**config.mk**
```make
export PLATFORM = ihp-sg13g2
export DESIGN_NAME = fp_sqrt_scheduler_flat
export DESIGN_NICKNAME = d
export VERILOG_FILES = /design/src/rtl/fp_sqrt_pkg.sv /design/src/rtl/fp_sqrt_scheduler_if.sv /design/src/rtl/fp_sqrt_scheduler_rr_arbiter.sv /design/src/rtl/fp_sqrt_scheduler.sv /design/src/flat_wrapper.sv
export SDC_FILE = /design/constraint.sdc
export NUM_CORES = 1
export LEC_CHECK = 0
export ABC_AREA = 1
export BUFFER_PORTS_ARGS = -buffer_cell sg13g2_buf_2
export CAP_MARGIN = 20
export CORE_MARGIN = 24
export CORE_UTILIZATION = 45
export CTS_CLUSTER_SIZE = 5
export DETAILED_ROUTE_END_ITERATION = 12
export PLACE_DENSITY = 0.85
export SLEW_MARGIN = 20
export SYNTH_ARGS = -nofsm -noshare
export SYNTH_HDL_FRONTEND = slang
export SYNTH_SLANG_ARGS = --single-unit
```
**constraint.sdc**
```tcl
create_clock -name clk -period 2.5 [get_ports clk]
set_input_delay 0.25 -clock clk [delete_from_list [all_inputs] [get_ports clk]]
set_output_delay 0.25 -clock clk [all_outputs]
set_load 0.005 [all_outputs]
```
**src/rtl/fp_sqrt_pkg.sv**
```systemverilog
// rtl/fp_sqrt_pkg.sv - FP32 field constants, tag type and operand classification for the sqrt scheduler
package fp_sqrt_pkg;

    localparam int          SIGN_BIT = 31;
    localparam int          EXP_MSB  = 30;
    localparam int          EXP_LSB  = 23;
    localparam int          MANT_W   = 23;
    localparam logic [7:0]  EXP_ALL1 = 8'hFF;
    localparam logic [31:0] QNAN     = 32'h7FC0_0000;

    // Tag id field is sized for the largest supported requester count (8).
    localparam int TAG_ID_W = 3;

    typedef struct packed {
        logic                v;
        logic [TAG_ID_W-1:0] id;
        logic                inv;
    } sqrt_tag_t;

    // sqrt is invalid for any NaN and for any negative value other than -0.
    function automatic logic is_invalid_operand(input logic [31:0] x);
        logic is_nan;
        logic is_neg;
        is_nan = (x[EXP_MSB:EXP_LSB] == EXP_ALL1) && (x[MANT_W-1:0] != '0);
        is_neg = x[SIGN_BIT] && (x[SIGN_BIT-1:0] != '0);
        return is_nan || is_neg;
    endfunction

endpackage

```
**src/rtl/fp_sqrt_scheduler_if.sv**
```systemverilog
// rtl/fp_sqrt_scheduler_if.sv - requester-side request/response bundle of the sqrt scheduler
// master: requester side (drives req_valid/req_operand, receives ready and responses)
// slave : scheduler side
interface fp_sqrt_scheduler_if #(
    parameter int NUM_REQ = 4
);
    logic [NUM_REQ-1:0]    req_valid;
    logic [32*NUM_REQ-1:0] req_operand;
    logic [NUM_REQ-1:0]    req_ready;
    logic [NUM_REQ-1:0]    resp_valid;
    logic [31:0]           resp_result;
    logic                  resp_invalid;

    modport master (
        output req_valid, req_operand,
        input  req_ready, resp_valid, resp_result, resp_invalid
    );

    modport slave (
        input  req_valid, req_operand,
        output req_ready, resp_valid, resp_result, resp_invalid
    );
endinterface

```
**src/rtl/fp_sqrt_scheduler_rr_arbiter.sv**
```systemverilog
// rtl/fp_sqrt_scheduler_rr_arbiter.sv - round-robin arbiter with combinational one-hot grant
// Ports:
//   clk, rst_n : clock, asynchronous active-low reset
//   req        : request vector
//   grant      : one-hot grant of first request at or after the pointer (wrapping)
//   grant_any  : some request was granted
//   grant_id   : binary index of the granted request
// The pointer moves past the granted requester on every grant; a grant is an accept.
module rr_arbiter #(
    parameter int NUM_REQ = 4,
    parameter int ID_W    = 2
) (
    input  logic               clk,
    input  logic               rst_n,
    input  logic [NUM_REQ-1:0] req,
    output logic [NUM_REQ-1:0] grant,
    output logic               grant_any,
    output logic [ID_W-1:0]    grant_id
);

    localparam int PTR_W = (NUM_REQ > 1) ? $clog2(NUM_REQ) : 1;

    logic [PTR_W-1:0] rr_ptr;
    logic [PTR_W-1:0] sel;

    // First pass searches [rr_ptr, NUM_REQ), second pass wraps to [0, rr_ptr).
    always_comb begin
        grant     = '0;
        grant_any = 1'b0;
        sel       = '0;
        for (int i = 0; i < NUM_REQ; i++) begin
            if (!grant_any && req[i] && (PTR_W'(i) >= rr_ptr)) begin
                grant_any = 1'b1;
                grant[i]  = 1'b1;
                sel       = PTR_W'(i);
            end
        end
        for (int i = 0; i < NUM_REQ; i++) begin
            if (!grant_any && req[i]) begin
                grant_any = 1'b1;
                grant[i]  = 1'b1;
                sel       = PTR_W'(i);
            end
        end
    end

    assign grant_id = ID_W'(sel);

    always_ff @(posedge clk or negedge rst_n) begin
        if (!rst_n) begin
            rr_ptr <= '0;
        end else if (grant_any) begin
            rr_ptr <= (sel == PTR_W'(NUM_REQ - 1)) ? '0 : sel + PTR_W'(1);
        end
    end

endmodule

```
**src/rtl/fp_sqrt_scheduler.sv**
```systemverilog
// rtl/fp_sqrt_scheduler.sv - shares one fixed-latency FP32 sqrt datapath between NUM_REQ requesters
// Ports:
//   clk, rst_n  : clock, asynchronous active-low reset
//   enable      : 0 blocks new grants; in-flight ops still complete
//   flush       : kills all in-flight tags, no grant this cycle
//   bus         : requester bundle (req_valid/req_operand/req_ready, resp_valid/resp_result/resp_invalid)
//   sq_issue    : registered operand-valid to the datapath
//   sq_operand  : registered operand to the datapath
//   sq_result   : datapath result, valid LATENCY cycles after sq_issue
//   issue_count : wrapping count of grants since reset
module fp_sqrt_scheduler
    import fp_sqrt_pkg::*;
#(
    parameter int NUM_REQ = 4,
    parameter int ID_W    = 2,
    parameter int LATENCY = 2
) (
    input  logic                      clk,
    input  logic                      rst_n,
    input  logic                      enable,
    input  logic                      flush,
    fp_sqrt_scheduler_if.slave        bus,
    output logic                      sq_issue,
    output logic [31:0]               sq_operand,
    input  logic [31:0]               sq_result,
    output logic [15:0]               issue_count
);

    logic [NUM_REQ-1:0] cand;
    logic [NUM_REQ-1:0] grant;
    logic               grant_any;
    logic [ID_W-1:0]    grant_id;
    logic [31:0]        grant_operand;
    logic               grant_inv;
    logic [NUM_REQ-1:0] resp_onehot;

    // Entry 0 travels alongside sq_issue; entry LATENCY lines up with sq_result.
    sqrt_tag_t tag_q [LATENCY+1];

    assign cand = bus.req_valid & {NUM_REQ{enable & ~flush}};

    rr_arbiter #(
        .NUM_REQ (NUM_REQ),
        .ID_W    (ID_W)
    ) u_arb (
        .clk       (clk),
        .rst_n     (rst_n),
        .req       (cand),
        .grant     (grant),
        .grant_any (grant_any),
        .grant_id  (grant_id)
    );

    assign bus.req_ready = grant;

    always_comb begin
        grant_operand = '0;
        for (int i = 0; i < NUM_REQ; i++) begin
            if (grant[i]) begin
                grant_operand = bus.req_operand[32*i +: 32];
            end
        end
    end

    assign grant_inv = is_invalid_operand(grant_operand);

    always_comb begin
        resp_onehot = '0;
        for (int i = 0; i < NUM_REQ; i++) begin
            resp_onehot[i] = (tag_q[LATENCY].id == TAG_ID_W'(i));
        end
    end

    always_ff @(posedge clk or negedge rst_n) begin
        if (!rst_n) begin
            for (int k = 0; k <= LATENCY; k++) begin
                tag_q[k] <= '0;
            end
            sq_issue         <= 1'b0;
            sq_operand       <= '0;
            issue_count      <= '0;
            bus.resp_valid   <= '0;
            bus.resp_result  <= '0;
            bus.resp_invalid <= 1'b0;
        end else begin
            // grant_any is already low during flush, so entry 0 loads invalid.
            tag_q[0] <= '{v: grant_any, id: TAG_ID_W'(grant_id), inv: grant_inv};
            for (int k = 1; k <= LATENCY; k++) begin
                tag_q[k] <= '{v: tag_q[k-1].v & ~flush, id: tag_q[k-1].id, inv: tag_q[k-1].inv};
            end

            sq_issue <= grant_any;
            if (grant_any) begin
                sq_operand  <= grant_operand;
                issue_count <= issue_count + 16'd1;
            end

            // A flush also kills the tag whose result is on sq_result right now;
            // a pulse already registered on resp_valid is unaffected.
            if (tag_q[LATENCY].v && !flush) begin
                bus.resp_valid   <= resp_onehot;
                bus.resp_result  <= sq_result;
                bus.resp_invalid <= tag_q[LATENCY].inv;
            end else begin
                bus.resp_valid   <= '0;
            end
        end
    end

endmodule

```
**src/flat_wrapper.sv**
```systemverilog
// flat-port wrapper written by rule: the top's interface ports become plain ports
module fp_sqrt_scheduler_flat import fp_sqrt_pkg::*;
#(
    parameter int NUM_REQ = 4,
    parameter int ID_W    = 2,
    parameter int LATENCY = 2
)
  (clk, rst_n, enable, flush, sq_issue, sq_operand, sq_result, issue_count, bus_req_valid, bus_req_operand, bus_req_ready, bus_resp_valid, bus_resp_result, bus_resp_invalid);
  fp_sqrt_scheduler_if #(.NUM_REQ(NUM_REQ)) bus_i ();
  input  logic clk;
  input  logic rst_n;
  input  logic enable;
  input  logic flush;
  output logic sq_issue;
  output logic [31:0] sq_operand;
  input  logic [31:0] sq_result;
  output logic [15:0] issue_count;
  input wire logic [$bits(bus_i.req_valid)-1:0] bus_req_valid;
  input wire logic [$bits(bus_i.req_operand)-1:0] bus_req_operand;
  output wire logic [$bits(bus_i.req_ready)-1:0] bus_req_ready;
  output wire logic [$bits(bus_i.resp_valid)-1:0] bus_resp_valid;
  output wire logic [$bits(bus_i.resp_result)-1:0] bus_resp_result;
  output wire logic [$bits(bus_i.resp_invalid)-1:0] bus_resp_invalid;
  assign bus_i.req_valid = bus_req_valid;
  assign bus_i.req_operand = bus_req_operand;
  assign bus_req_ready = bus_i.req_ready;
  assign bus_resp_valid = bus_i.resp_valid;
  assign bus_resp_result = bus_i.resp_result;
  assign bus_resp_invalid = bus_i.resp_invalid;
  fp_sqrt_scheduler #(.NUM_REQ(NUM_REQ), .ID_W(ID_W), .LATENCY(LATENCY)) u_core (.clk(clk), .rst_n(rst_n), .enable(enable), .flush(flush), .bus(bus_i), .sq_issue(sq_issue), .sq_operand(sq_operand), .sq_result(sq_result), .issue_count(issue_count));
endmodule
```
After elaboration in Yosys (flattened, before gate mapping):

Cells that the tools add are included.

* flip-flop bits (word level): 99
* bits in latches: 0
* memory bits (writable): 0
* memory bits (read-only): 0
* output and inout port bits: 90
* word-level logic and storage cells: 83
* memories: 0

* add/subtract/negate cells: 2
* $mul: 0
* div/mod/pow operators: 0
* $lt $le $gt $ge: 3
* equal/unequal tests: 5
* shift-type cells: 0
* multiplexer cells: 28
* bitwise gates (word level): 5
* reduce and logical (&&, ||, !) cells: 25

Operators by type and width (count)
* 2-to-1 mux 32 bit: 4
* nonzero test 31 bit: 1
* nonzero test 23 bit: 1
* adder 16 x 1 -> 16 bit, second input constant: 1
* 2-to-1 mux 1 bit: 16
* 2-to-1 mux 2 bit: 7
* logical AND 1 bit: 13
* equality test 8 bit, second input constant: 1
* zero test 1 bit: 8
* equality test 2 bit, second input constant: 3
* bitwise AND 4 bit: 1
* greater-or-equal comparator 1 x 2 -> 1 bit, first input constant: 2
* 2-to-1 mux 4 bit: 1
* bitwise AND 1 bit: 3
* zero test 3 bit: 1
* adder 2 x 1 -> 2 bit, second input constant: 1
* equality test 2 x 1 -> 1 bit, second input constant: 1
* greater-or-equal comparator 2 bit, first input constant: 1
* logical OR 1 bit: 1
* NOT 1 bit: 1

Logic depth before layout (Yosys ltp):

Gate-level depths: netlist of the first run.

* word-level depth: 32
* gate-level depth with buffers: 19

Cells and area by module:

A second synthesis of the first run with hierarchy kept.

* cell total of the unflattened synthesis: 539
* area total of the unflattened synthesis: 9181.7 um^2

By module, submodules not included
* fp_sqrt_scheduler: instances 1, cells each 505, area each 8826.1 um^2, seq. area each 4751.9 um^2
* rr_arbiter: instances 1, cells each 34, area each 355.6 um^2, seq. area each 98.0 um^2

Least setup slack after synthesis of the first run:

No wires, ideal clock.

* path kind: input-to-reg
* start: input enable
* end: register u_core.issue_count[15]
* setup time: 122 ps
* arrival: 1389 ps
* data required time: 2378 ps
* setup slack: 988 ps
* stages on the path: 17
* buffers on the path: 1
* cell sequence: inv_1 nor2_2 nand2_2 nor2b_2 inv_2 nand4_1 inv_2 nand3_1 buf_8 nand2_2 nor2b_2 nand2_2 nor2b_2 nand2_2 nor2b_2 nand3_1 xnor2_1

* cells in the longest elaborated chain, start to end: 27

Ends and longest elaborated chain
* from (decl): line flat_wrapper.sv:12 `input logic enable;`
* bitwise AND 1 bit *: line fp_sqrt_scheduler.sv:40 `assign cand = bus.req_valid & {NUM_REQ{enable & ~flush}};`
* bitwise AND 4 bit *: line fp_sqrt_scheduler.sv:40
* logical AND 1 bit: line fp_sqrt_scheduler_rr_arbiter.sv:32 `if (!grant_any && req[i] && (PTR_W'(i) >= rr_ptr)) begin`
* 2-to-1 mux 1 bit: line fp_sqrt_scheduler_rr_arbiter.sv:32
* zero test 1 bit: line fp_sqrt_scheduler_rr_arbiter.sv:32
* logical AND 1 bit (2 in a row): line fp_sqrt_scheduler_rr_arbiter.sv:32
* 2-to-1 mux 1 bit: line fp_sqrt_scheduler_rr_arbiter.sv:32
* zero test 1 bit: line fp_sqrt_scheduler_rr_arbiter.sv:32
* [... 11 more ...]
* 2-to-1 mux 1 bit: line fp_sqrt_scheduler_rr_arbiter.sv:39 `if (!grant_any && req[i]) begin`
* zero test 1 bit: line fp_sqrt_scheduler_rr_arbiter.sv:39
* logical AND 1 bit: line fp_sqrt_scheduler_rr_arbiter.sv:39
* 2-to-1 mux 1 bit: line fp_sqrt_scheduler_rr_arbiter.sv:39
* zero test 1 bit: line fp_sqrt_scheduler_rr_arbiter.sv:39
* logical AND 1 bit: line fp_sqrt_scheduler_rr_arbiter.sv:39
* 2-to-1 mux 1 bit *: line fp_sqrt_scheduler_rr_arbiter.sv:39
* named net u_core.grant_any: line fp_sqrt_scheduler.sv:31 `logic grant_any;`
* to (signal assigned): line fp_sqrt_scheduler.sv:95 `issue_count <= issue_count + 16'd1;`
* to (decl): line fp_sqrt_scheduler.sv:26 `output logic [15:0] issue_count`

Mark *: on every way through the listed nets, which the timed path passes. The rest lies on a longest branch.
A chain may end at the register's enable or synchronous reset.

Worst setup path after layout of the first run:

* start: register u_core.u_arb.rr_ptr[1]
* end: output bus_req_ready[3]

* cells in the longest elaborated chain, start to end: 26
* elaborated cells on any way between the ends: 29
* those cells by class: order compare: 3; mux: 9; reduce/logical: 17

Ends and longest elaborated chain
* from (decl): line fp_sqrt_scheduler_rr_arbiter.sv:23 `logic [PTR_W-1:0] rr_ptr;`
* from (signal assigned): line fp_sqrt_scheduler_rr_arbiter.sv:53 `rr_ptr <= (sel == PTR_W'(NUM_REQ - 1)) ? '0 : sel + PTR_W'(1);`
* greater-or-equal comparator 1 x 2 -> 1 bit: line fp_sqrt_scheduler_rr_arbiter.sv:32
* logical AND 1 bit: line fp_sqrt_scheduler_rr_arbiter.sv:32
* 2-to-1 mux 1 bit: line fp_sqrt_scheduler_rr_arbiter.sv:32
* zero test 1 bit: line fp_sqrt_scheduler_rr_arbiter.sv:32
* logical AND 1 bit (2 in a row): line fp_sqrt_scheduler_rr_arbiter.sv:32
* 2-to-1 mux 1 bit: line fp_sqrt_scheduler_rr_arbiter.sv:32
* zero test 1 bit: line fp_sqrt_scheduler_rr_arbiter.sv:32
* logical AND 1 bit (2 in a row): line fp_sqrt_scheduler_rr_arbiter.sv:32
* [... 8 more ...]
* logical AND 1 bit: line fp_sqrt_scheduler_rr_arbiter.sv:39
* 2-to-1 mux 1 bit: line fp_sqrt_scheduler_rr_arbiter.sv:39
* zero test 1 bit: line fp_sqrt_scheduler_rr_arbiter.sv:39
* logical AND 1 bit: line fp_sqrt_scheduler_rr_arbiter.sv:39
* 2-to-1 mux 1 bit: line fp_sqrt_scheduler_rr_arbiter.sv:39
* zero test 1 bit: line fp_sqrt_scheduler_rr_arbiter.sv:39
* logical AND 1 bit: line fp_sqrt_scheduler_rr_arbiter.sv:39
* 2-to-1 mux 1 bit *: line fp_sqrt_scheduler_rr_arbiter.sv:39
* to (decl): line flat_wrapper.sv:20 `output wire logic [$bits(bus_i.req_ready)-1:0] bus_req_ready;`

Every way passes the cells marked *; elsewhere a longest branch is shown, timed or not.

==> metrics, run 1 <==
final period utilization=0.828; CTS tree=done; Antenna Cells=0; full die area=35,400 um2; Startpoint Class=flop; setup_tns=0 ns; Global Route Usage Sum=0.0902; Yosys warnings=1; final hold vios=0; peak supply drop=3.67 mV; largest net degree at the start of global routing=17; CP Data Required Time=approximately 2.3 ns; share of layout cells above drive strength 1=0.352; DRT iter0 DRCs=195; first-pass GRT wire length=35,300 um; Pre-antenna DRT Iters=4; Total Wirelength=24,400 um; IO Pins=258; vias in the first global route=4,786; min-delay src=flush; grt total ovfl=0; CTS sink cnt=99; Leakage=521 nW; CTS Buffer Depth=2; # rows=36; setup bufs post-CTS=0; clock-pin slew on the worst setup and hold paths=0.03 ns; P per Cell Area=419 nW/um2; Synth cell types=26; post-synthesis sequential area ratio=0.550; global placement routability congestion=0.637; reg-to-reg slack, setup=about 0.45 ns; r2r startpoint=u_core.u_arb.rr_ptr[1]; Die W=188 um; critical path endpoint category=output pin; DRC viols=0; DR WL/cell=29.2 um; via count=4,425; max-fanout violation count=1; WHS Path Cells=2; starting density of the core=0.464; tap cell count=0; Area growth syn-to-layout=37.3%; Critical Setup Path Class=flop to output pin; CP Max Fanout=8; f_max=about 480 MHz; R2R cell count=16; slew margin rel.=0.880; cts bufs inserted=17; CTS resizes=0; RSZ-0062 raised after global routing=no; commonest non-fill, non-tap cells in the layout=258 x buf_2, 142 x nand2_1, 99 x dfrbpq_1; fin crit period=approximately 2.1 ns; Max-cap violations=0; Final nets=between 900 and 1,000; final setup violation count=0; failing checks=fanout limit; critical path arrival=1.82 ns; CP peak stage delay=0.24 ns; clock root buffer=buf_8; clk_skew=between 0.01 and 0.015 ns; ANT nets after route=0; Filler cells=972; core area=19,000 um2; Mapped Cells=520; vias per inst=around 5.3; Layout Cells excl Fill=835; H-tree lvl count=4; Worst Max-Slew Pin Slew=around 0.30 ns; Mapped Nets=688; status=finished with violations; Port Buf Inserts=257; initial antenna violation count=0; reg2reg end=u_core.tag_q[10]; commonest non-fill, non-tap cell in the layout=buf_2; CP most frequent cell=buf_1; hold_buf cts=0; post-synthesis cell area=8830 um2; WHS Endpoint=u_core.tag_q[4]; fin. max-slew vios=0; hpwl dp=~21,000 um; DIE HEIGHT=188 um; Worst path slowest cell=dfrbpq_1; Placed Cells=805; synthesis-stage register bit count=99; worst min path class=input port to flop; final instance area=~12,000 um2; crit path cell chain=nor2_1 > nor2b_2 > nor2_2 > nand3_1 > inv_1 > buf_1 > buf_1 > buf_1 > buf_2; final core utilization=0.638; Post-DP Area=11,300 um2; Clk Latency, worst-skew pair=0.30 ns; total power=0.00507 W; synthesized area per cell=between 15 and 20 um2
-- synth_stat cells, drive strengths merged --
master    n  area [um2]
nor2     48         356
xnor2     7         102
xor2      6        87.1
a21oi     8        72.6
a221oi    1        14.5
a21o     29         368
mux2     33         599
buf      19         200
inv      22         129
nand2   149        1110
nand4     5        54.4
nand3    22         200
nand2b    1        9.07
dfrbpq   99        4850
nor2b    52         494
nor3     12         116
a22oi     3        32.5
o21ai     4        36.3
-- report_power, final --
part / internal [W] / total [W] / switching [W]
Sequential: 0.00263 / 0.00277 / 0.000135
Combinational: 0.000467 / 0.000863 / 0.000396
Clock: 0.000972 / 0.00144 / 0.000472
Total: 0.00407 / 0.00507 / 0.00100
-- worst max-delay path, delay by kind of cell, from the launching register on --
family,cells,cell delay (ns)
buffers and inverters,5,0.81
and+or+nand+nor,4,0.48
DFF,1,0.24
-- per-layer routing --
layer	track usage	vias to the layer above	wire length (um)
Metal1	-	2378	-
Metal2	0.196	1979	11300
Metal3	0.167	68	12800
Metal4	0	0	328
Metal5	0	-	0
-- worst max-delay path by stage --
stage / slack [ns] / endpoint / depth (start not counted) / from
after floorplan: 0.99 / u_core.issue_count[15] / 17 / enable
after global placement: 0.38 / u_core.tag_q[10] / 19 / flush
after detailed placement: 0.35 / u_core.tag_q[10] / 19 / flush
after CTS: 0.45 / bus_req_ready[3] / 9 / u_core.u_arb.rr_ptr[1]
after global routing: 0.19 / u_core.tag_q[10] / 16 / u_core.u_arb.rr_ptr[1]
final: 0.43 / bus_req_ready[3] / 9 / u_core.u_arb.rr_ptr[1]
-- sequential cells by signal (all words and copies together) (netlist names) --
name / count
u_core.bus.resp_invalid: 1
u_core.bus.resp_result: 32
u_core.bus.resp_valid: 4
u_core.issue_count: 16
u_core.sq_issue: 1
u_core.sq_operand: 32
u_core.tag_q: 11
u_core.u_arb.rr_ptr: 2
-- metrics by stage --
step | hold WS [ns] | setup WS, ns
finish | 0.119 | 0.430
global placement | 0.184 | 0.385
global route | 0.0878 | 0.195
CTS | 0.107 | 0.449
detailed placement | 0.184 | 0.353
floorplan | 0.184 | 0.988
-- cell type report --
class,instances,area (um2),share of cell area
multi-input cells,380,3650,0.301
clock buffers,17,749,0.0618
repair buffers,304,2670,0.221
flip-flops and latches,99,4850,0.400
inverters,22,129,0.0106
clock inverters,13,70.8,0.00584
-- cells by family after synthesis --
kind of cell,synth area share
XOR/XNOR,0.0214
multiplexers,0.0678
buffers and inverters,0.0372
AO/OA/AOI/OAI,0.0594
flip-flops,0.550
AND/OR/NAND/NOR,0.265
(Power assumes the default switching activity.)
==> inputs of run 2 (changes only) <==
==> constraint.sdc (replaced) <==
create_clock -name clk -period 2 [get_ports clk]
set_input_delay 0.2 -clock clk [delete_from_list [all_inputs] [get_ports clk]]
set_output_delay 0.2 -clock clk [all_outputs]
set_load 0.005 [all_outputs]
==> run 2 against run 1 <==
Largest power group unchanged. Sequential power increased by 25%. Clock skew down 0.0029 ns. Wire length increased by 2.0%. Utilization rose by 0.58 points. Flip-flop and latch count unchanged. Critical path depth rose by 8. The flow still finishes with violations (fanout limit).
==> metrics, run 2 (synthesis gave the netlist of run 1 again) <==
switching power=0.00128 W (+28%); crit path cell chain=nor2_1 > nor2b_2 > nor2_2 > nand4_1 > nand2_2 > nand2_2 > buf_8 > buf_8 > inv_1 > nand2_1 > nand3_1 > nand2_1 > nor2_1 > nand2_1 > nand2b_1 > nand2_1 > nand2_1; CP Max Fanout=8 (unchanged); DRT iter0 DRCs=315 (+62%); switching share of power=0.201 (+0.00309); commonest non-fill, non-tap cells in the layout=264 x buf_2, 141 x nand2_1, 98 x dfrbpq_1; f_max=542 MHz; global placement routability congestion=0.651 (+2.2%); fin crit period=roughly 1.8 ns; P per Cell Area=522 nW/um2 (+25%); Global Route Usage Sum=0.0917 (+0.00150); status=finished with violations; Port Buf Inserts=257 (unchanged); full die area=35,400 um2 (unchanged); clock root buffer=buf_8; via count=4,520 (+2.1%); DRC viols=0 (unchanged); Clk Latency, worst-skew pair=0.29 ns (about the same); Startpoint Class=flop; setup_tns=0 ns (unchanged); Worst path slowest cell=dfrbpq_2; Final nets=996 (+0.40%); Max-cap violations=0 (unchanged); CP most frequent cell=nand2_1; hold_buf cts=0 (unchanged); CTS tree=done; IO Pins=258 (unchanged); Leakage=514 nW (-1.4%); slew margin rel.=0.883 (+0.00273); final setup violation count=0 (unchanged); clock-pin slew on the worst setup and hold paths=0.03 ns (about the same); first-pass GRT wire length=35,900 um (+1.5%); peak supply drop=5.08 mV (+38%); hpwl dp=20,900 um (+0.82%); setup ws final=0.155 ns (-0.275 ns); final period utilization=0.922; Area growth syn-to-layout=38.6%; starting density of the core=0.464 (unchanged); CP Data Required Time=2.17 ns (-0.08 ns); Pre-antenna DRT Iters=4 (unchanged); pre-CTS WS=0.0563 ns (-0.297 ns); max-fanout violation count=1 (unchanged); critical path arrival=2.02 ns (+0.20 ns); clk_skew=0.00983 ns (-0.00292 ns); DR WL/cell=29.6 um (+1.5%); tap cell count=0 (unchanged); crit path buf inv count=3 (-2); Worst Max-Slew Pin Slew=0.293 ns (-0.00683 ns); Critical Setup Path Class=flop to flop; core area=19,000 um2 (unchanged); # rows=36 (unchanged); cts bufs inserted=17 (unchanged); CTS Buffer Depth=2 (unchanged); commonest non-fill, non-tap cell in the layout=buf_2; CP peak stage delay=0.22 ns (-0.02 ns); DIE HEIGHT=188 um (unchanged); failing checks=fanout limit; clock share of power=0.285 (about the same); worst min path class=input port to flop; Antenna Cells=0 (unchanged); RSZ-0062 raised after global routing=no; share of layout cells above drive strength 1=0.365 (+0.0126); Internal=0.00510 W (+25%); H-tree lvl count=4 (unchanged); grt total ovfl=0 (unchanged); Die W=188 um (unchanged); largest net degree at the start of global routing=17 (unchanged); Total Wirelength=24,800 um (+2.0%); biggest regs=u_core.bus.resp_result (32), u_core.sq_operand (32), u_core.issue_count (16); critical path endpoint category=flop; vias in the first global route=4,764 (-0.46%); CTS sink cnt=99 (unchanged); combinational share of power=0.173 (+0.003); CP top delay family=simple AND/OR/NAND/NOR gates; final hold vios=0 (unchanged); Sequential Power Share=0.542 (-0.003); ANT nets after route=0 (unchanged); fin. max-slew vios=0 (unchanged); vias per inst=5.39 (+1.7%); initial antenna violation count=0 (unchanged)
run 2: through the flow:
| stage | hold WS, ns | total power (W) | area [um2] | util | instances |
|---|---|---|---|---|---|
| detailed placement | 0.184 | 0.00457 | 11400 | 0.599 | 805 |
| global route | 0.0633 | 0.00662 | 12200 | 0.643 | 839 |
| floorplan | 0.184 | 0.00391 | 8830 | - | 520 |
| CTS | 0.0620 | 0.00641 | 12200 | 0.642 | 835 |
| global placement | 0.184 | 0.00454 | 11400 | 0.599 | 805 |
| finish | 0.0736 | 0.00638 | 12200 | 0.643 | 839 |
run 2: area by class of cell:
type,count,area (um2)
fillers,971,6780
flip-flops and latches,99,4850
multi-input cells,380,3650
repair buffers,308,2780
clock buffers,17,749
inverters,22,129
clock inverters,13,70.8
run 2: path summary, 6_finish.rpt:
path                                              end  slack (ns)              startpoint  cells past startpoint
max in group asynchronous  u_core.bus.resp_result[31]        1.32                   rst_n                      4
max reg2reg                          u_core.tag_q[10]        0.16  u_core.u_arb.rr_ptr[1]                     17
min in group asynchronous    u_core.bus.resp_valid[2]        0.28                   rst_n                      2
min reg2reg                           u_core.tag_q[6]        0.19        u_core.tag_q[11]                      0
min                                   u_core.tag_q[9]        0.07                   flush                      2
max                                  u_core.tag_q[10]        0.16  u_core.u_arb.rr_ptr[1]                     17
run 2: worst reg2reg max path: cells and delay by family, from the launching register on:
kind | cells | stage delay, ns
flip-flops | 1 | 0.22
AND/OR/NAND/NOR | 14 | 1.23
buffers and inverters | 3 | 0.29
run 2: power by group through the flow:
stage / combinational [W] / sequential (W) / clock (W)
after floorplan: 0.000447 / 0.00346 / 0
after global placement: 0.00108 / 0.00346 / 0
after detailed placement: 0.00110 / 0.00347 / 0
after CTS: 0.00111 / 0.00346 / 0.00184
after global routing: 0.00120 / 0.00350 / 0.00192
final: 0.00110 / 0.00346 / 0.00182
run 2: what timing repair did:
action	CTS	global route
endpoints found under the setup margin	0	1
setup buffers	0	4
resized for setup	0	2
run 2: per-layer routing:
layer	vias up	global-route usage	wire length [um]
Metal1	2393	-	-
Metal2	2051	0.199	11500
Metal3	76	0.170	13100
Metal4	0	0	313
Metal5	-	0	0
==> inputs of run 3 (changes only) <==
--- a/config.mk
+++ b/config.mk
@@ -12,6 +12,7 @@
 export CORE_UTILIZATION = 45
 export CTS_CLUSTER_SIZE = 5
 export DETAILED_ROUTE_END_ITERATION = 12
+export MAX_ROUTING_LAYER = Metal4
 export PLACE_DENSITY = 0.85
 export SLEW_MARGIN = 20
 export SYNTH_ARGS = -nofsm -noshare
==> constraint.sdc (replaced) <==
create_clock -name clk -period 2 [get_ports clk]
set_input_delay 0.2 -clock clk [delete_from_list [all_inputs] [get_ports clk]]
set_output_delay 0.2 -clock clk [all_outputs]
set_load 0.05 [all_outputs]
==> run 3 against run 2 <==
Count of clock-buffer cells in the layout unchanged. Critical path type is now flop to output pin. The flow still finishes with violations (fanout limit). Largest cell class unchanged. Critical endpoint is now bus_req_ready[1]. Critical path depth is 7 lower. Die area unchanged.
==> metrics, run 3 (synthesis gave the netlist of run 1 again) <==
largest net degree at the start of global routing=17 (unchanged); DRC viols=0 (unchanged); global placement routability congestion=0.823 (+26%); DRT iter0 DRCs=251 (-20%); fin. max-slew vios=0 (unchanged); P per Cell Area=580 nW/um2 (+11%); peak supply drop=5.97 mV (+18%); CTS tree=done; grt total ovfl=0 (unchanged); commonest non-fill, non-tap cell in the layout=buf_2; CTS sink cnt=99 (unchanged); reg-to-reg slack, setup=0.17 ns (about the same); failing checks=fanout limit; crit path launch=u_core.u_arb.rr_ptr[1]; cts bufs inserted=17 (unchanged); vias in the first global route=4,799 (+0.73%); ANT nets after route=0 (unchanged); r2r startpoint=u_core.u_arb.rr_ptr[1]; slew margin rel.=0.882 (-0.000903); tap cell count=0 (unchanged); CTS Buffer Depth=2 (unchanged); first-pass GRT wire length=36,000 um (+0.28%); Leakage=514 nW (unchanged); Clk Latency, worst-skew pair=0.29 ns (about the same); DR WL/cell=29.6 um (about the same); final hold vios=0 (unchanged); Worst Max-Slew Pin Slew=0.296 ns (+0.00226 ns); final setup violation count=0 (unchanged); biggest regs=u_core.bus.resp_result (32), u_core.sq_operand (32), u_core.issue_count (16); CP Data Required Time=1.80 ns (-0.37 ns); Filler cells=971 (unchanged); status=finished with violations; H-tree lvl count=4 (unchanged); Final nets=996 (unchanged); vias per inst=5.34 (-0.84%); R2R cell count=17 (unchanged); fin crit period=1.87 ns (+0.0296 ns); critical path arrival=1.67 ns (-0.35 ns); clock root buffer=buf_8; max-fanout violation count=1 (unchanged); f_max=534 MHz (-1.6%); total power=0.00709 W (+11%); RSZ-0062 raised after global routing=no; Global Route Usage Sum=0.127 (+0.0354); via count=4,482 (-0.84%); Critical Setup Path Class=flop to output pin; pre-CTS WS=0.0563 ns (unchanged); # rows=36 (unchanged); setup ws final=0.126 ns (-0.0296 ns); share of layout cells above drive strength 1=0.365 (unchanged); clock-pin slew on the worst setup and hold paths=0.03 ns (about the same); hpwl dp=20,900 um (unchanged); Max-cap violations=0 (unchanged); DIE HEIGHT=188 um (unchanged); CP Max Fanout=8 (unchanged); commonest non-fill, non-tap cells in the layout=264 x buf_2, 141 x nand2_1, 98 x dfrbpq_1; Worst path slowest cell=dfrbpq_2; CP peak stage delay=0.22 ns (about the same); initial antenna violation count=0 (unchanged); Port Buf Inserts=257 (unchanged); reg2reg end=u_core.tag_q[10]; critical path endpoint category=output pin; Startpoint Class=flop; crit path cell chain=nor2_1 > nor2b_2 > nor2_2 > nand4_1 > nand2_2 > nand2_2 > buf_8 > buf_8 > inv_1 > buf_2; full die area=35,400 um2 (unchanged); min-delay src=flush; setup_tns=0 ns (unchanged); Area growth syn-to-layout=38.6% (unchanged); worst min path class=input port to flop; Pre-antenna DRT Iters=4 (unchanged); starting density of the core=0.464 (unchanged); core area=19,000 um2 (unchanged); Total Wirelength=24,800 um (about the same); IO Pins=258 (unchanged); CP Capture Point=bus_req_ready[1]; clk_skew=0.00972 ns (-0.000116 ns); final period utilization=0.937 (+0.0148); final core utilization=0.643 (unchanged); Die W=188 um (unchanged); Antenna Cells=0 (unchanged)
run 3: cell counts in the layout (fill, tap and decap cells not counted):
Identical to the previous run, type by type.
run 3: worst min path at each step:
stage | end | slack (ns) | cells after the start
2_1_floorplan | u_core.tag_q[0] | 0.18 | 0
3_3_place_gp | u_core.tag_q[6] | 0.18 | 0
3_5_place_dp | u_core.tag_q[0] | 0.18 | 0
4_1_cts | u_core.tag_q[9] | 0.06 | 2
5_1_grt | u_core.tag_q[9] | 0.07 | 2
6_report | u_core.tag_q[9] | 0.07 | 2
run 3: layer usage:
layer | GRT usage | wire length (um) | vias to the layer above
Metal5 | - | 0 | -
Metal4 | 0 | 367 | 0
Metal3 | 0.170 | 13000 | 72
Metal2 | 0.198 | 11500 | 2019
Metal1 | - | - | 2391
run 3: power by group:
group	internal (W)	total, W	switching (W)
sequential	0.00329	0.00346	0.000171
combinational	0.000612	0.00181	0.00120
clock	0.00122	0.00182	0.000603
total	0.00512	0.00709	0.00197
run 3: final cells by class:
cell class              instances  area, um2  share of cell area
clock buffers                  17        749              0.0613
clock inverters                13       70.8             0.00579
inverters                      22        129              0.0105
multi-input cells             380       3650               0.298
flip-flops and latches         99       4850               0.397
repair buffers                308       2780               0.227
run 3: through the flow:
| step | std cells | hold WS, ns | area [um2] |
|---|---|---|---|
| floorplan | 520 | 0.184 | 8830 |
| global placement | 805 | 0.184 | 11400 |
| detailed placement | 805 | 0.184 | 11400 |
| CTS | 835 | 0.0620 | 12200 |
| global route | 839 | 0.0690 | 12200 |
| finish | 839 | 0.0744 | 12200 |
run 3: critical path: cells and delay by family, from the launching register on:
family,cells,cell delay [ns]
flip-flops,1,0.22
buffers and inverters,4,0.45
AND/OR/NAND/NOR,6,0.72
run 3: repair_timing:
action                     in CTS  in global routing
resized for setup               0                  2
hold endpoints to repair        0                  0
setup endpoints to repair       0                  2
hold buffers                    0                  0
setup buffers                   0                  4
